File: src/rtl/dac_sched_pkg.sv
// Shared types and fade arithmetic for the DAC sample scheduler.
package dac_sched_pkg;

    localparam int SAMPLE_W = 16;

    typedef enum logic [1:0] {
        MUTE = 2'd0,
        RUN  = 2'd1,
        FADE = 2'd2
    } sched_state_e;

    // One fade step toward zero; magnitude is 17 bits so -32768 is representable.
    function automatic logic [SAMPLE_W-1:0] fade_step(input logic [SAMPLE_W-1:0] s,
                                                      input int                  shift);
        logic [SAMPLE_W:0] mag;
        logic [SAMPLE_W:0] step;
        mag  = s[SAMPLE_W-1] ? ((SAMPLE_W+1)'(0) - {1'b1, s}) : {1'b0, s};
        step = mag >> shift;
        if (step == '0) begin
            step = (SAMPLE_W+1)'(1);
        end
        if (mag <= step) begin
            fade_step = '0;
        end else if (s[SAMPLE_W-1]) begin
            fade_step = s + step[SAMPLE_W-1:0];
        end else begin
            fade_step = s - step[SAMPLE_W-1:0];
        end
    endfunction

endpackage

File: src/rtl/dac_tick_gen.sv
// Free-running divider: tick_o is high for one cycle every DIV cycles,
// during the last count of each period.
module dac_tick_gen #(
    parameter int DIV = 1515
) (
    input  logic clk_i,
    input  logic rst_i,
    output logic tick_o
);

    localparam int CW = (DIV > 1) ? $clog2(DIV) : 1;
    localparam logic [CW-1:0] LAST = CW'(DIV - 1);

    logic [CW-1:0] count_q;
    logic [CW-1:0] count_d;

    always_comb begin
        count_d = (count_q == LAST) ? '0 : count_q + 1'b1;
    end

    always_ff @(posedge clk_i or posedge rst_i) begin
        if (rst_i) begin
            count_q <= '0;
        end else begin
            count_q <= count_d;
        end
    end

    assign tick_o = (count_q == LAST);

endmodule

File: src/rtl/dac_sample_sched.sv
// Per-tick arbiter feeding the DAC register, fading to zero on underrun.
// Sidetone path compiled in only when DAC_SCHED_TONE_EN is defined.
module dac_sample_sched
    import dac_sched_pkg::*;
#(
    parameter int CLK_DIV    = 1515,
    parameter int RAMP_SHIFT = 6
) (
    input  logic                clock,
    input  logic                reset,
    input  logic [SAMPLE_W-1:0] audio_data,
    input  logic                audio_valid,
    output logic                audio_ready,
    input  logic [SAMPLE_W-1:0] tone_data,
    input  logic                tone_valid,
    output logic                tone_ready,
    input  logic                tone_enable,
    input  logic                underrun_clear,
    output logic [SAMPLE_W-1:0] sample,
    output logic                sample_tick,
    output logic [7:0]          underrun_count
);

    logic                tick;
    logic                take_tone;
    logic                take_audio;
    logic                have_data;
    logic [SAMPLE_W-1:0] in_data;
    logic [SAMPLE_W-1:0] faded;
    logic                underrun_inc;

    sched_state_e        state_q, state_d;
    logic [SAMPLE_W-1:0] sample_q, sample_d;
    logic [7:0]          ucnt_q, ucnt_d;

    dac_tick_gen #(
        .DIV (CLK_DIV)
    ) u_tick_gen (
        .clk_i  (clock),
        .rst_i  (reset),
        .tick_o (tick)
    );

`ifdef DAC_SCHED_TONE_EN
    assign take_tone = tick & tone_enable & tone_valid;
    assign in_data   = take_tone ? tone_data : audio_data;
`else
    logic unused_tone;
    assign unused_tone = ^{tone_data, tone_valid, tone_enable};
    assign take_tone   = 1'b0;
    assign in_data     = audio_data;
`endif

    assign take_audio  = tick & audio_valid & ~take_tone;
    assign have_data   = take_tone | take_audio;
    assign audio_ready = take_audio;
    assign tone_ready  = take_tone;
    assign faded       = fade_step(sample_q, RAMP_SHIFT);

    always_comb begin
        state_d      = state_q;
        sample_d     = sample_q;
        underrun_inc = 1'b0;
        case (state_q)
            MUTE: begin
                sample_d = '0;
                if (have_data) begin
                    sample_d = in_data;
                    state_d  = RUN;
                end
            end
            RUN: begin
                if (have_data) begin
                    sample_d = in_data;
                end else if (tick) begin
                    state_d      = FADE;
                    underrun_inc = 1'b1;
                end
            end
            FADE: begin
                if (have_data) begin
                    sample_d = in_data;
                    state_d  = RUN;
                end else if (tick) begin
                    // A zero result means |sample| <= step: snap to rest.
                    sample_d = faded;
                    if (faded == '0) begin
                        state_d = MUTE;
                    end
                end
            end
            default: begin
                sample_d = '0;
                state_d  = MUTE;
            end
        endcase
    end

    always_comb begin
        ucnt_d = ucnt_q;
        if (underrun_clear) begin
            ucnt_d = '0;
        end else if (underrun_inc && (ucnt_q != 8'hFF)) begin
            ucnt_d = ucnt_q + 8'd1;
        end
    end

    always_ff @(posedge clock or posedge reset) begin
        if (reset) begin
            state_q  <= MUTE;
            sample_q <= '0;
            ucnt_q   <= '0;
        end else begin
            state_q  <= state_d;
            sample_q <= sample_d;
            ucnt_q   <= ucnt_d;
        end
    end

    assign sample         = sample_q;
    assign sample_tick    = tick;
    assign underrun_count = ucnt_q;

endmodule

File: config.mk
export PLATFORM = asap7
export DESIGN_NAME = dac_sample_sched
export DESIGN_NICKNAME = d
export VERILOG_FILES = /design/src/rtl/dac_sched_pkg.sv /design/src/rtl/dac_tick_gen.sv /design/src/rtl/dac_sample_sched.sv
export SDC_FILE = /design/constraint.sdc
export NUM_CORES = 1
export LEC_CHECK = 0
export BUFFER_PORTS_ARGS = -buffer_cell BUFx2_ASAP7_75t_R
export CAP_MARGIN = 10
export CORE_MARGIN = 1.2
export CORE_UTILIZATION = 44
export CORNER = BC
export CTS_BUF_LIST = BUFx8_ASAP7_75t_R
export CTS_CLUSTER_DIAMETER = 5
export CTS_CLUSTER_SIZE = 8
export DETAILED_ROUTE_END_ITERATION = 10
export PLACE_DENSITY = 0.75
export SLEW_MARGIN = 30
export SYNTH_ARGS = -nofsm -noshare
export SYNTH_HDL_FRONTEND = slang
export SYNTH_SLANG_ARGS = --single-unit
File: constraint.sdc
# times in ps, capacitances in fF
create_clock -name clock -period 390 [get_ports clock]
set_input_delay 78 -clock clock [delete_from_list [all_inputs] [get_ports clock]]
set_output_delay 78 -clock clock [all_outputs]
set_load 0.5 [all_outputs]
Yosys cells after proc, flatten, opt, wreduce, memory -nomap -nowiden
Cells that the tools add are included.
- flip-flop bits (word level): 37
- input port bits: 38
- output and inout port bits: 27
- add/sub/neg operators: 5
- order comparisons: 1
- equality and inequality tests: 10
- mux-type cells: 22
- bitwise gates (word level): 1
- reduce and logical (&&, ||, !) cells: 7
- operators by type and width (operator ; number):
    two-way mux 16 bit ; 6
    case mux 16 bit (3 select lines) ; 1
    two-way mux 11 bit ; 2
    less-or-equal comparator 17 x 11 -> 1 bit ; 1
    logical NOT 17 bit ; 1
    two-way mux 17 bit ; 1
    subtractor 1 x 17 -> 17 bit, first input constant ; 1
    adder 16 x 11 -> 16 bit ; 1
    logical NOT 16 bit ; 1
    two-way mux 8 bit ; 2
    subtractor 16 x 11 -> 16 bit ; 1
    two-way mux 2 bit ; 6
    adder 11 x 1 -> 11 bit, second input constant ; 1
    == test 11 bit, second input constant ; 1
    adder 8 x 1 -> 8 bit, second input constant ; 1
    != test 2 bit, second input constant ; 4
    != test 8 bit, second input constant ; 1
    != test 3 bit, second input constant ; 2
    case mux 2 bit (3 select lines) ; 1
    AND reduction 5 bit ; 1
    two-way mux 1 bit ; 3
    == test 2 x 1 -> 1 bit, second input constant ; 1
    == test 2 bit, second input constant ; 1
    logical NOT 2 bit ; 1
    4 further kinds ; 4

Logic depth before layout (Yosys ltp)
Gate-level depths: netlist of run 1.
- word-level depth: 12
- mapped depth: 19
- gate-level depth less buffers: 17

Cells and area by module
A second synthesis of run 1 with hierarchy kept.
- cells, all modules: 431
- area, all modules: 55.054 µm²
- modules (own cells, without submodules) (module ; instances ; cells each ; area each (µm²) ; seq. area each (µm²)):
    dac_sample_sched ; 1 ; 382 ; 47.341 ; 9.856
    dac_tick_gen ; 1 ; 49 ; 7.713 ; 4.170

Worst setup path after synthesis of run 1
OpenSTA, ideal clock, no wires.
- path type: register to register
- start: register sample_q[3], in the netlist sample[3]
- end: register sample_q[11], in the netlist sample[11]
- data arrival time: 429.3 ps
- required time: 375.3 ps
- path slack: -54.0 ps
- cell stages (with the launch flop): 20
- path buffers: 2
- period minus slack after synthesis: 444.0 ps
- cell sequence: DFFASRHQNx1 BUFx6f AND4x1 BUFx6f AND2x4 AO221x1 NAND2x1 OR3x1 AND2x2 AO21x1 XNOR2x2 FAx1 FAx1 MAJx2 AOI221x1 OR5x1 AND3x1 AO32x1 XNOR2x2 AO21x1
- longest elaborated chain between the ends: 10
- RTL lines (element ; RTL line ; text):
    from (decl) ; dac_sample_sched.sv:33 ; logic [SAMPLE_W-1:0] sample_q, sample_d;
    from (signal assigned) ; dac_sample_sched.sv:115 ; sample_q <= sample_d;
    subtractor 1 x 17 -> 17 bit ; dac_sched_pkg.sv:17 ; mag = s[SAMPLE_W-1] ? ((SAMPLE_W+1)'(0) - {1'b1, s}) : {1'b0, s};
    two-way mux 17 bit ; dac_sched_pkg.sv:17 ;
    logical NOT 17 bit ; dac_sched_pkg.sv:19 ; if (step == '0) begin
    two-way mux 11 bit ; dac_sched_pkg.sv:19 ;
    subtractor 16 x 11 -> 16 bit or adder 16 x 11 -> 16 bit (tied branches) ; dac_sched_pkg.sv:27, dac_sched_pkg.sv:25 ;
    two-way mux 16 bit ; dac_sched_pkg.sv:24 ; end else if (s[SAMPLE_W-1]) begin
    two-way mux 16 bit (*) ; dac_sched_pkg.sv:22 ; if (mag <= step) begin
    two-way mux 16 bit (*) ; dac_sample_sched.sv:84 ; end else if (tick) begin
    two-way mux 16 bit (*) ; dac_sample_sched.sv:81 ; if (have_data) begin
    case mux 16 bit (3 select lines) (*) ; dac_sample_sched.sv:64 ; case (state_q)
Every way passes the cells marked *; elsewhere a longest branch is shown, timed or not. The select of a mux whose other input is x is not followed.
A chain may end at the register's enable or synchronous reset.

Worst setup path in the final report of run 1
- start: register sample_q[6], in the netlist sample[6]
- end: register sample_q[13], in the netlist sample[13]
The elaborated chain is that of the path after synthesis.

==> results of run 1 <==
## kinds of logic after synthesis
group	Yosys count	synth area share, %
other	2	0.178
and+or+nand+nor	132	24.9
buffers and inverters	69	10.1
DFF	37	28.5
AOI/OAI and AO/OA	104	25.8
xor gates and xnor gates	28	9.16
adders and majority gates	4	1.36
## layout by cell type (no fill, tap or decap), types with 15 or more instances in the layout
| cell type | synthesis | final |
|---|---|---|
| AND2x2 | 22 | 21 |
| AND3x1 | 25 | 24 |
| AO21x1 | 21 | 21 |
| BUFx2 | 6 | 45 |
| BUFx3 | 1 | 72 |
| DFFASRHQNx1 | 37 | 37 |
| INVx1 | 45 | 45 |
| NAND2x1 | 22 | 22 |
| NOR2x1 | 15 | 15 |
| TIEHIx1 | 1 | 37 |
| XNOR2x2 | 22 | 22 |
## routing by layer
metal  wire length, µm  part of all wire [%]  GRT usage (%)
M2                 396                    36           19.2
M3                 558                    50           16.7
M4                 125                    11           1.84
M5                  27                   2.4           1.82
M6                   0                     0              0
M7                   0                     0              0
## Yosys cell counts, types with 5 or more instances
master	n	area share [%]
AND2x2	22	3.9
AND3x1	25	4.4
AO21x1	21	3.7
AO221x1	8	2.4
AO22x1	7	1.9
AO32x1	11	2.6
AOI21x1	5	1.2
BUFx2	6	0.89
BUFx6f	10	3.0
DFFASRHQNx1	37	29
INVx1	45	4.0
NAND2x1	22	3.9
NOR2x1	15	2.7
OA211x2	8	1.9
OA21x2	12	2.5
OAI21x1	14	3.3
OR2x2	8	1.4
OR3x1	13	2.3
OR4x1	9	1.9
XNOR2x2	22	7.2
XOR2x2	5	1.6
## cell type report
type	count	area, µm²
clock buffer	5	0.875
clock inverter	3	0.452
multi-input combinational	268	30.3
fill	553	46.1
tie	38	1.66
tap	76	2.22
sequential	37	14.0
inverter	46	2.03
timing repair buffer	122	10.4
## per-stage QoR
stage / cells / hold slack [ps] / setup TNS [ps]
final: 595 / 47.3 / -362
after global routing: 595 / 47.0 / -484
after CTS: 593 / 47.2 / -379
after detailed placement: 578 / 49.9 / -421
after global placement: 576 / 50.0 / -394
after floorplan: 412 / 48.3 / -395
## where the power goes
part / switching (mW) / internal (mW) / leakage [nW] / total, mW
sequential: 0.0000000000000000487 / 0.0858 / 3.91 / 0.0859
combinational: 0.00846 / 0.00458 / 40.4 / 0.0131
clock: 0.0587 / 0.0627 / 0.937 / 0.121
total: 0.0672 / 0.153 / 45.2 / 0.220
## worst max-delay path, delay by kind of cell, from the launching register on
family / cells / cell delay, ps
and+or+nand+nor: 8 / 184
AOI/OAI and AO/OA: 5 / 86
adders and majority gates: 3 / 73
xor gates and xnor gates: 1 / 22
DFF: 1 / 52
## final timing paths
kind                            cells after the start  slack, ps                       endpoint
worst max-delay path                               17        -43         sample[13]$_DFFE_PP0P_
worst min-delay path                                2         47  underrun_count[7]$_DFFE_PP0P_
worst max register to register                     17        -43         sample[13]$_DFFE_PP0P_
worst min register to register                      1         50         state_q[0]$_DFFE_PP0P_
max in group asynchronous                           4        262         sample[13]$_DFFE_PP0P_
min in group asynchronous                           2         55  underrun_count[6]$_DFFE_PP0P_
## what timing repair did
| item | CTS | global route |
|---|---|---|
| pin swaps | 10 | 5 |
| resized for setup | 2 | 0 |
| hold endpoints to repair | 0 | 0 |
| setup endpoints to repair | 12 | 12 |
| setup buffers | 7 | 2 |
## state kept, by name (all words and copies together), names as in the netlist
signal,flops
sample,16
u_tick_gen.count_q,11
underrun_count,8
state_q,2
==> summary by stage, run 1 <==
Worst setup path
The critical path class is reg -> reg. The library cell appearing most often on the critical path is FAx1. STA puts the critical path data required time at 414 ps. The data arrival time of the critical path is 457 ps. STA classifies the critical path startpoint as a flip-flop.

The worst setup path is captured at a flip-flop. The launch point of the worst path is sample[6]$_DFFE_PP0P_. The peak per-stage delay on the critical path is ~52 ps. In this run the critical register-to-register path is launched from sample[6]$_DFFE_PP0P_. Of all nets on the critical path, the largest fanout is 4. The master of the slowest instance on the critical path is DFFASRHQNx1. The critical path goes through AND3x1, AND4x2, OR3x4, AND2x4, OR3x1, AND2x2, AO21x1, XNOR2x2, FAx1, FAx1, MAJx2, AOI221x1, OR5x1, NAND2x1, AO22x2, AO32x1, AO22x1.

GRT
The first global-routing pass estimated roughly 1.8 mm of wire. The final global-route overflow total is 0. The number of global-route vias before repair is between 3000 and 4000.

Global routing consumed, over all layers together, 8.15% of the routing resources. The pin count of the biggest net entering global routing is 20.

STA
The slew of the pin with the lowest slew margin is approximately 85 ps. Setup repair after global routing could not meet its margin everywhere. Between clock sinks in the finished design, the worst skew comes to ~2.5 ps. The total count of hold-check failures in the final report was 0. The shortest period the worst path allows is around 430 ps. Setup violations remaining at the end of the flow were counted as 11. The max-slew violation count is 0. The ratio of final minimum period to clock period is 111%. Headroom to the max-slew limit came out at ~73%. The achievable clock frequency is roughly 2300 MHz. Once routing completed, OpenROAD measured the worst setup slack at -43.2 ps.

Cells and area
The total number of nets in the final design is between 500 and 600. The post-layout utilization of the core is between 50% and 60%. Compared with the post-synthesis result, the final layout area differs by 25.9%.

After routing the design area is 61.9 µm². 0 antenna diodes ended up in the layout. Cells with a size suffix above 1 make up ~45% of the layout.

Routing
The routed wire length is about 1.1 mm. The post-detailed-route DRC marker count is 0. The count of vias placed by the detailed router is 4122. The routed length per placed instance is ~1.9 µm. For this run, the detailed router's first-pass iteration total came to 4. In this run the remaining antenna-violating nets after routing total 0.

After detailed routing, the number of vias per cell comes to between 6 and 7. After the first detailed-routing iteration, the DRC count stood at approximately 150.

Die
The total die area is roughly 170 µm². The die is 13.0 µm wide. The number of rows created at floorplan is 38. The initial core utilization is about 46%. The total area inside the core boundary comes to ~110 µm². For this design the top-level I/O count stands at 65.

Measured along the y axis, the die boundary spans 13.0 µm.

Yosys
The number of instances in the synthesized netlist is ~380. Among all flip-flop cells after synthesis, the most frequent one is DFFASRHQNx1. The count of warnings emitted by yosys is 1.

Counting distinct cell types in the post-synthesis netlist gives 53. The number of flip-flops and latches in the synthesized netlist is 37. After synthesis the cells add up to ~49 µm². Of all flip-flops after synthesis, the portion carrying an async set or reset was 100%.

Averaged over all synthesized cells, the footprint is between 0.1 and 0.15 µm². The portion of the post-synthesis area used by sequential elements is between 20 and 30%.

Pwr
The ratio of total power to cell area is roughly 3600 nW/µm². The cell leakage power is roughly 45 nW. The worst vdd rail ir drop is ~1700 µV. The total design power is around 0.22 mW.

Place
The number of I/O port buffers is 45. The global placement routability congestion is between 0.5 and 0.6. Prior to clock tree synthesis, the placed netlist has a worst setup slack of -48.8 ps. Once placement finished, the instance area stood at approximately 60 µm². The total half-perimeter wirelength after legalization and detailed placement is 872 µm.

Outcome
The run finished, with violations left. The checks that failed: setup timing.

Clock network
The number of buffers added to fix hold violations after cts is 0. The maximum buffer depth of the clock tree is 2. TritonCTS built the clock tree.

The clock-pin slew reported for the worst setup and hold paths after clock tree synthesis is roughly 14 ps. The later-pin clock latency in the skew report is between 30 and 40 ps. Clock tree synthesis inserted a total of 5 buffers. In this run the clock root is driven by a BUFx8. The H-tree depth is 2. Clock tree synthesis found a total of 37 sinks.

Flow run
The max capacitance violation total is 0.

Min path
The worst hold path begins at underrun_clear. The classification of the worst-slack hold path is in -> reg.
Note: power is estimated with default switching activity, not from simulation.
==> inputs of run 2 (changes only) <==
Settings changed: ABC_AREA set to 1, PLACE_DENSITY 0.75 to 0.74, SKIP_LAST_GASP set to 1.
==> run 2 against run 1 <==
The flow still finishes with violations (setup timing). Final area grew 27%. Via count up 26%. Clock skew shrank 0.26 ps. Synthesized cell count grew 51%. Non-clock buffer count rose by 3. Power increased by 1.6%. Worst hold slack worse by 0.61 ps. First-iteration DRC count shrank 52%. Final cell count grew 35%. Register-to-register slack improved by 28 ps. Clock power about the same. Flip-flop and latch count unchanged. Critical path type unchanged. Largest power group unchanged.
==> summary by stage, run 2 <==
Routing
The ratio of routed vias to standard cells is 6.47 (was 6.93). The final antenna-violating net count is 0 (unchanged). The count of routing violations after the opening detailed-route iteration is 71 (was 147).

The post-detailed-route DRC marker count is 0 (unchanged). The iteration count of the initial detailed-routing pass is 4 (unchanged). The routed wire length is 1.41 mm (was 1.11 mm). The routed length per placed instance was 1.75 µm (was 1.86 µm). The count of vias placed by the detailed router is 5213 (was 4122).

Pwr
The worst vdd rail ir drop is 2440 µV (was 1680 µV). The cell leakage power is 55.8 nW (was 45.2 nW). The ratio of total power to cell area is 2840 nW/µm² (was 3560 nW/µm²).

Yosys
The number of instances in the synthesized netlist came to 566 (was 376). The share of the synthesized area in the top cell type is 22.0% (was 28.5%). The main combinational cell family by area after synthesis was simple AND/OR/NAND/NOR gates (was compound AO/OA/AOI/OAI gates). The average cell area after synthesis is 0.113 µm² (was 0.131 µm²). The area fraction in compound gates after synthesis came to 27.2% (was 25.8%). The number of flip-flops and latches in the synthesized netlist is 37 (unchanged). The cell taking the most area after synthesis is DFFASRHQNx1 (unchanged). The cell with the most instances after synthesis is INVx1 (unchanged).

The portion of the post-synthesis area used by sequential elements is 22.0% (was 28.5%). The count of distinct cell types in the synthesized netlist is 39 (was 53). The share of the synthesized netlist area taken by xor and xnor gates is 4.77% (was 9.16%). Cells taking the most area after synthesis: DFFASRHQNx1, AOI21x1, OAI21x1 (was DFFASRHQNx1, XNOR2x2, AND3x1). The count of warnings emitted by yosys is 1 (unchanged). The fraction of the mapped netlist area in simple logic gates is 34.4% (was 24.9%). The netlist area before placement is 63.8 µm² (was 49.2 µm²). The most frequently used flop master after synthesis is DFFASRHQNx1 (unchanged). The arithmetic-cell share of the synthesized area counting full adders, half adders and majority gates is 0.845% (was 1.36%). Most frequent cells after synthesis: INVx1, NOR2x1, AOI21x1 (was INVx1, DFFASRHQNx1, AND3x1).

The async set-reset flop share out of synthesis came to 100% (unchanged).

Cells and area
The leading cell type in the layout, fill and taps excluded is INVx1 (was BUFx3). The signed area change from the synthesized netlist to the final layout was 23.3% (was 25.9%). The ratio of cells with drive above 1 in the final layout is 34.0% (was 44.9%). The filler-free cell count of the finished design is 806 (was 595). The total number of nets in the final design came to 757 (was 558). The number of fillers in the final layout is 778 (was 553). Most frequent cells in the layout: INVx1, BUFx3, NOR2x1 (was BUFx3, INVx1, BUFx2). The number of antenna cells inserted is 0 (unchanged). The flip-flop count of the largest register after layout came to 16 (unchanged).

Worst setup path
The maximum fanout along the worst path is 4 (unchanged). The critical path class is reg -> reg (unchanged). Cell Chain, Critical Path: NAND2x2, NOR2x2, NAND3x1, OAI21x1, XOR2x2, NOR3x1, AO21x2, NAND2x1, XOR2x2, FAx1, AND2x2, OAI21x1, OAI21x1, NAND2x2, NOR2x1, NAND2x2, NOR2x2, NOR3x1, OAI21x1, AOI21x1 (was AND3x1, AND4x2, OR3x4, AND2x4, OR3x1, AND2x2, AO21x1, XNOR2x2, FAx1, FAx1, MAJx2, AOI221x1, OR5x1, NAND2x1, AO22x2, AO32x1, AO22x1). The worst path required time is 413 ps (was 414 ps). The peak per-stage delay on the critical path is 49 ps (was 52 ps). The sort of element at the end of the critical path is a flip-flop (unchanged). The library cell appearing most often on the critical path is OAI21x1 (was FAx1). The type of origin of the critical path was a flip-flop (unchanged). The data arrival time of the critical path is 428 ps (was 457 ps).

The master of the slowest instance on the critical path is DFFASRHQNx1 (unchanged).

Outcome
Failing checks: setup timing (unchanged). Status: finished with violations (unchanged).

Place
The worst setup timing slack at the placement stage was -12.0 ps (was -48.8 ps). The total half-perimeter wirelength after legalization and detailed placement is 1.22 mm (was 872 µm). The number of I/O port buffers came to 45 (unchanged).

The cell total after placement is 797 (was 578). The global placement routability congestion is 0.587 (was 0.562).

Die
The number of rows created at floorplan is 44 (was 38). The initial core utilization is 44.8% (was 45.5%). The overall die height came to 14.4 µm (was 13.0 µm). The x dimension of the die was 14.4 µm (was 13.0 µm). The total die area is 209 µm² (was 168 µm²). The area of the core was 142 µm² (was 108 µm²).

The I/O pin count is 65 (unchanged).

GRT
The routing usage on M4 came to 1.54% (was 1.84%). The most crowded layer after global routing is M2 (unchanged). The global routing usage summed across all routing layers was 8.35% (was 8.15%). The M2 layer usage reported by global route was 19.0% (was 19.2%). The pin count of the biggest net entering global routing is 26 (was 20). The number of global-route vias before repair is 5016 (was 3948). The final global-route overflow total is 0 (unchanged). The global-route M3 utilization is 17.7% (was 16.7%). The first-pass GRT wire length is 2.30 mm (was 1.81 mm).

STA
The slew of the pin with the lowest slew margin came to 62.5 ps (was 84.9 ps). The least setup slack across all paths after layout is -14.9 ps (was -43.2 ps). Unrepaired setup endpoints after global routing: true (unchanged). The final worst clock skew is 2.21 ps (was 2.48 ps). The max-slew violation count is 0 (unchanged). The shortest period the worst path allows is 405 ps (was 433 ps). The achievable clock frequency came to 2470 MHz (was 2310 MHz). The relative slew slack is 80.5% (was 73.5%). The ratio of final minimum period to clock period is 104% (was 111%). The count of endpoints failing setup in the final report came to 8 (was 11). The total count of hold-check failures in the final report came to 0 (unchanged).

Clock network
The later-pin clock latency in the skew report came to 37 ps (about the same). The number of buffers added by the clock tree synthesis step is 5 (unchanged). The root buffer cell was BUFx8 (unchanged).

The clock-pin slew reported for the worst setup and hold paths after clock tree synthesis is 13 ps (was 14 ps). The CTS tree is done (unchanged). The maximum buffer depth of the clock tree is 2 (unchanged).

The H-tree depth came to 2 (unchanged). The number of sinks handled by clock tree synthesis is 37 (unchanged).

Flow run
The max capacitance violation total was 0 (unchanged).

Min path
The classification of the worst-slack hold path is reg -> reg (was in -> reg).
## run 2: final timing paths
| path | from | depth (start not counted) | endpoint | slack (ps) |
|---|---|---|---|---|
| setup / recovery | sample[5]$_DFFE_PP0P_ | 20 | sample[12]$_DFFE_PP0P_ | -15 |
| hold / removal | sample[15]$_DFFE_PP0P_ | 1 | sample[15]$_DFFE_PP0P_ | 47 |
| setup reg to reg | sample[5]$_DFFE_PP0P_ | 20 | sample[12]$_DFFE_PP0P_ | -15 |
| hold reg to reg | sample[15]$_DFFE_PP0P_ | 1 | sample[15]$_DFFE_PP0P_ | 47 |
| max in group asynchronous | reset | 4 | sample[15]$_DFFE_PP0P_ | 263 |
| min in group asynchronous | reset | 2 | underrun_count[5]$_DFFE_PP0P_ | 53 |
## run 2: metal layers
metal	routed length, µm	vias up
M4	109	41
M7	0	-
M5	41	0
M3	725	255
M6	0	0
M1	-	2066
M2	532	2851
## run 2: final cells by class
| class | count | area, µm² | share of cell area (%) |
|---|---|---|---|
| multi-input cells | 392 | 43.2 | 54.9 |
| flip-flops and latches | 37 | 14.0 | 17.8 |
| repair buffers | 125 | 10.8 | 13.7 |
| inverters | 118 | 5.34 | 6.78 |
| well taps | 88 | 2.57 | 3.26 |
| tie cells | 38 | 1.66 | 2.11 |
| clock buffers | 5 | 0.875 | 1.11 |
| clock inverters | 3 | 0.248 | 0.315 |
## run 2: worst max-delay path, delay by kind of cell, from the launching register on
family / cells / cell delay [ps]
and+or+nand+nor: 11 / 177
adders and majority gates: 1 / 26
xor gates and xnor gates: 2 / 56
DFF: 1 / 49
AOI/OAI and AO/OA: 6 / 77
## run 2: repair_timing
action	in CTS	in global routing
gates resized for setup	2	1
cloned	0	0
hold endpoints to repair	0	0
hold buffers	0	0
setup buffers	1	0
setup endpoints to repair	9	12
pin swaps	11	7
## run 2: logic make-up after synthesis
family | after synthesis
compound gates | 156
xor+xnor | 19
fa+ha+maj | 3
buf+inv | 135
flops | 37
other cells | 2
simple gates | 214
## run 2: metrics by stage
stage	hold WS, ps	utilization, %	area, µm²	setup TNS [ps]	total power [mW]
after CTS	46.7	55.2	78.6	-67.8	0.227
after global routing	48.5	55.3	78.7	-236	0.232
after detailed placement	46.2	54.2	77.2	-45.2	0.107
final	46.7	55.3	78.7	-61.7	0.224
after global placement	44.5	54.0	76.8	-32.2	0.105
after floorplan	45.0	-	65.4	-246	0.100
## run 2: report_power, final
part           switching (mW)  leakage [nW]  internal (mW)
sequential                  0          4.00         0.0896
combinational         0.00947          50.9        0.00550
clock                  0.0567         0.940         0.0625
total                  0.0662          55.8          0.158
==> inputs of run 3 (changes only) <==
Settings changed: PLACE_DENSITY 0.74 to 0.73, SYNTH_HIERARCHICAL set to 1, SYNTH_MINIMUM_KEEP_SIZE set to 0.
==> run 3 against run 2 <==
The run still ends with setup timing unresolved. Critical path depth rose by 1. Clock power grew 3%. Die area grew 7.4%. Final cell count grew 8.8%. Flip-flop and latch count unchanged. Synthesized cell count increased by 5.5%. Setup slack worse by 8.0 ps. Critical path type unchanged.
==> summary by stage, run 3 <==
Outcome
Status: finished with violations (unchanged). Failing checks: setup timing (unchanged).

Pwr
The total design power is 0.218 mW (was 0.224 mW). The ratio of total power to cell area came to 2500 nW/µm² (was 2840 nW/µm²). The cell leakage power is 66.6 nW (was 55.8 nW).

The worst vdd rail ir drop is 1560 µV (was 2440 µV).

Yosys
The count of distinct cell types in the synthesized netlist is 41 (was 39). The share of the synthesized area in the top cell type is 20.2% (was 22.0%). The portion of the post-synthesis area used by sequential elements is 20.2% (was 22.0%). The async set-reset flop share out of synthesis was 100% (unchanged). The cell taking the most area after synthesis is DFFASRHQNx1 (unchanged). The netlist area before placement is 69.5 µm² (was 63.8 µm²).

The cell with the most instances after synthesis is INVx1 (unchanged). Cells taking the most area after synthesis: DFFASRHQNx1, NOR2x1, AOI21x1 (was DFFASRHQNx1, AOI21x1, OAI21x1). The number of flip-flops and latches in the synthesized netlist is 37 (unchanged). Most frequent cells after synthesis: INVx1, NOR2x1, AOI21x1, NAND2x1, AND3x1 (was INVx1, NOR2x1, AOI21x1). The count of warnings emitted by yosys is 33 (was 1). The number of instances in the synthesized netlist is 597 (was 566).

The most frequently used flop master after synthesis was DFFASRHQNx1 (unchanged). The average cell area after synthesis was 0.116 µm² (was 0.113 µm²).

GRT
The pin count of the biggest net entering global routing is 27 (was 26). The most crowded layer after global routing is M3 (was M2). The first-pass GRT wire length was 2.65 mm (was 2.30 mm).

The final global-route overflow total is 0 (unchanged). The M2 layer usage reported by global route is 19.4% (was 19.0%). The number of global-route vias before repair is 5562 (was 5016). The global-route M3 utilization is 19.6% (was 17.7%).

The routing usage on M4 is 2.04% (was 1.54%). The global routing usage summed across all routing layers came to 8.85% (was 8.35%).

Place
The number of I/O port buffers was 45 (unchanged). The global placement routability congestion is 0.615 (was 0.587). The cell total after placement is 859 (was 797). The total half-perimeter wirelength after legalization and detailed placement is 1.36 mm (was 1.22 mm).

Clock network
The maximum buffer depth of the clock tree is 2 (unchanged). The number of sinks handled by clock tree synthesis is 37 (unchanged). The number of buffers added to fix hold violations after cts came to 0 (unchanged).

The CTS tree is done (unchanged). The number of buffers added by the clock tree synthesis step was 5 (unchanged). The H-tree depth is 2 (unchanged).

The later-pin clock latency in the skew report is 37 ps (about the same). The root buffer cell was BUFx8 (unchanged). The clock-pin slew reported for the worst setup and hold paths after clock tree synthesis is 12 ps (was 13 ps).

Cells and area
The number of fillers in the final layout is 820 (was 778). The filler-free cell count of the finished design was 877 (was 806). The flip-flop count of the largest register after layout was 16 (unchanged). Most frequent cells in the layout: BUFx3, NOR2x1, INVx1 (was INVx1, BUFx3, NOR2x1). The register cell area after layout is 14.0 µm² (unchanged). The total number of nets in the final design is 824 (was 757). The number of antenna cells inserted is 0 (unchanged). The signed area change from the synthesized netlist to the final layout is 25.4% (was 23.3%). The leading cell type in the layout, fill and taps excluded is BUFx3 (was INVx1). The area used by multi-input combinational logic is 49.4 µm² (was 43.2 µm²). The ratio of cells with drive above 1 in the final layout came to 35.0% (was 34.0%).

Die
The area of the core is 156 µm² (was 142 µm²). The x dimension of the die is 15.0 µm (was 14.4 µm). The initial core utilization was 44.7% (was 44.8%). The number of rows created at floorplan was 46 (was 44).

The total die area is 224 µm² (was 209 µm²). The I/O pin count was 65 (unchanged). The overall die height is 15.0 µm (was 14.4 µm).

Routing
The iteration count of the initial detailed-routing pass was 4 (unchanged). The count of routing violations after the opening detailed-route iteration is 82 (was 71). The final antenna-violating net count is 0 (unchanged). The routed wire length is 1.61 mm (was 1.41 mm).

The count of vias placed by the detailed router was 5719 (was 5213). The routed length per placed instance is 1.83 µm (was 1.75 µm). The ratio of routed vias to standard cells is 6.52 (was 6.47). The post-detailed-route DRC marker count is 0 (unchanged).

STA
The slew of the pin with the lowest slew margin is 170 ps (was 62.5 ps). The aggregate negative setup slack is -201 ps (was -61.7 ps). Unrepaired setup endpoints after global routing: true (unchanged).

The achievable clock frequency is 2420 MHz (was 2470 MHz). The total count of hold-check failures in the final report came to 0 (unchanged). The relative slew slack came to 46.8% (was 80.5%).

The shortest period the worst path allows is 413 ps (was 405 ps). The least setup slack across all paths after layout was -22.8 ps (was -14.9 ps). The count of endpoints failing setup in the final report came to 12 (was 8). The max-slew violation count is 0 (unchanged). The worst hold slack is 48.0 ps (was 46.7 ps). The final worst clock skew is 2.43 ps (was 2.21 ps).

The ratio of final minimum period to clock period is 106% (was 104%).

Worst setup path
The data arrival time of the critical path is 437 ps (was 428 ps). The sort of element at the end of the critical path is a flip-flop (unchanged). The worst path required time is 414 ps (was 413 ps). The type of origin of the critical path is a flip-flop (unchanged). The maximum fanout along the worst path was 5 (was 4). The critical path class is reg -> reg (unchanged).

Min path
The classification of the worst-slack hold path is reg -> reg (unchanged).

Flow run
The max capacitance violation total was 0 (unchanged).
-- run 3: changes by cell type after synthesis, moves of 5 or more --
| cell | before | now |
|---|---|---|
| XOR2x2 | 16 | 30 |
| NAND2x1 | 45 | 57 |
| INVx1 | 109 | 77 |
| AO32x1 | 1 | 6 |
| OA21x2 | 22 | 9 |
| AOI21x1 | 49 | 57 |
| NAND3x1 | 16 | 21 |
| AND3x1 | 27 | 51 |
| NOR2x1 | 57 | 76 |
| OAI21x1 | 45 | 39 |
-- run 3: worst paths after layout --
| path | startpoint | endpoint | slack, ps | cells after the start |
|---|---|---|---|---|
| worst max-delay path | sample[15]$_DFFE_PP0P_ | sample[9]$_DFFE_PP0P_ | -23 | 21 |
| worst min-delay path | underrun_count[1]$_DFFE_PP0P_ | underrun_count[1]$_DFFE_PP0P_ | 48 | 1 |
| worst max register to register | sample[15]$_DFFE_PP0P_ | sample[9]$_DFFE_PP0P_ | -23 | 21 |
| worst min register to register | underrun_count[1]$_DFFE_PP0P_ | underrun_count[1]$_DFFE_PP0P_ | 48 | 1 |
| max in group asynchronous | reset | sample[1]$_DFFE_PP0P_ | 278 | 2 |
| min in group asynchronous | reset | u_tick_gen/count_q[2]$_DFF_PP0_ | 56 | 2 |
-- run 3: layout make-up --
type / count / area share [%]
inverter: 87 / 4.75
timing repair buffer: 166 / 16.2
sequential: 37 / 16.1
tie: 38 / 1.91
multi-input combinational: 449 / 56.7
clock buffer: 6 / 1.20
clock inverter: 2 / 0.134
tap: 92 / 3.08
-- run 3: layer usage --
layer	vias to the layer above	routed length (µm)
M7	-	0
M6	0	0
M5	0	30
M4	36	133
M3	267	850
M2	3151	591
M1	2265	-
-- run 3: critical path, cell delays in order (launching register included) --
cell	delay (ps)
DFFASRHQNx1	52
INVx2	18
OAI21x1	23
NAND3x2	25
NOR2x1	12
XOR2x2	22
NAND2x1	9
NOR2x1	13
AOI21x1	18
BUFx3	17
BUFx3	14
NAND2x1	8
AO21x1	19
AND2x2	19
FAx1	26
NAND2x1	14
AOI21x1	22
NAND2x1	13
AO21x1	19
AOI21x1	11
OAI21x1	9
AOI21x1	9
-- run 3: power by group --
| part | leakage [nW] | internal [mW] | switching [mW] |
|---|---|---|---|
| sequential | 3.78 | 0.0811 | 0 |
| clock | 0.978 | 0.0713 | 0.0512 |
| combinational | 61.8 | 0.00386 | 0.0103 |
| total | 66.6 | 0.156 | 0.0615 |
-- run 3: repair_timing --
action | CTS | global route
setup buffers | 8 | 2
cloned | 0 | 0
pin swaps | 23 | 23
gates resized for setup | 2 | 2
endpoints found under the setup margin | 14 | 14
-- run 3: cell families (layout without fill, tap and decap cells) --
logic type	after synthesis	in the layout	share of synthesized area [%]
other	3	38	0.189
adder cells (fa/ha/maj)	2	2	0.587
XOR/XNOR	37	37	8.62
buffers and inverters	108	261	8.62
AO/OA/AOI/OAI	147	147	23.5
AND/OR/NAND/NOR	263	263	38.3
flip-flops	37	37	20.2
-- run 3: metrics by stage --
stage	instance area, µm²	setup WS [ps]	utilization (%)
6_report	87.2	-22.8	56.1
5_1_grt	87.2	-34.1	56.1
4_1_cts	87.0	-21.3	55.9
3_5_place_dp	85.1	-33.8	54.7
3_3_place_gp	85.1	-30.6	54.7
2_1_floorplan	71.1	-40.6	-
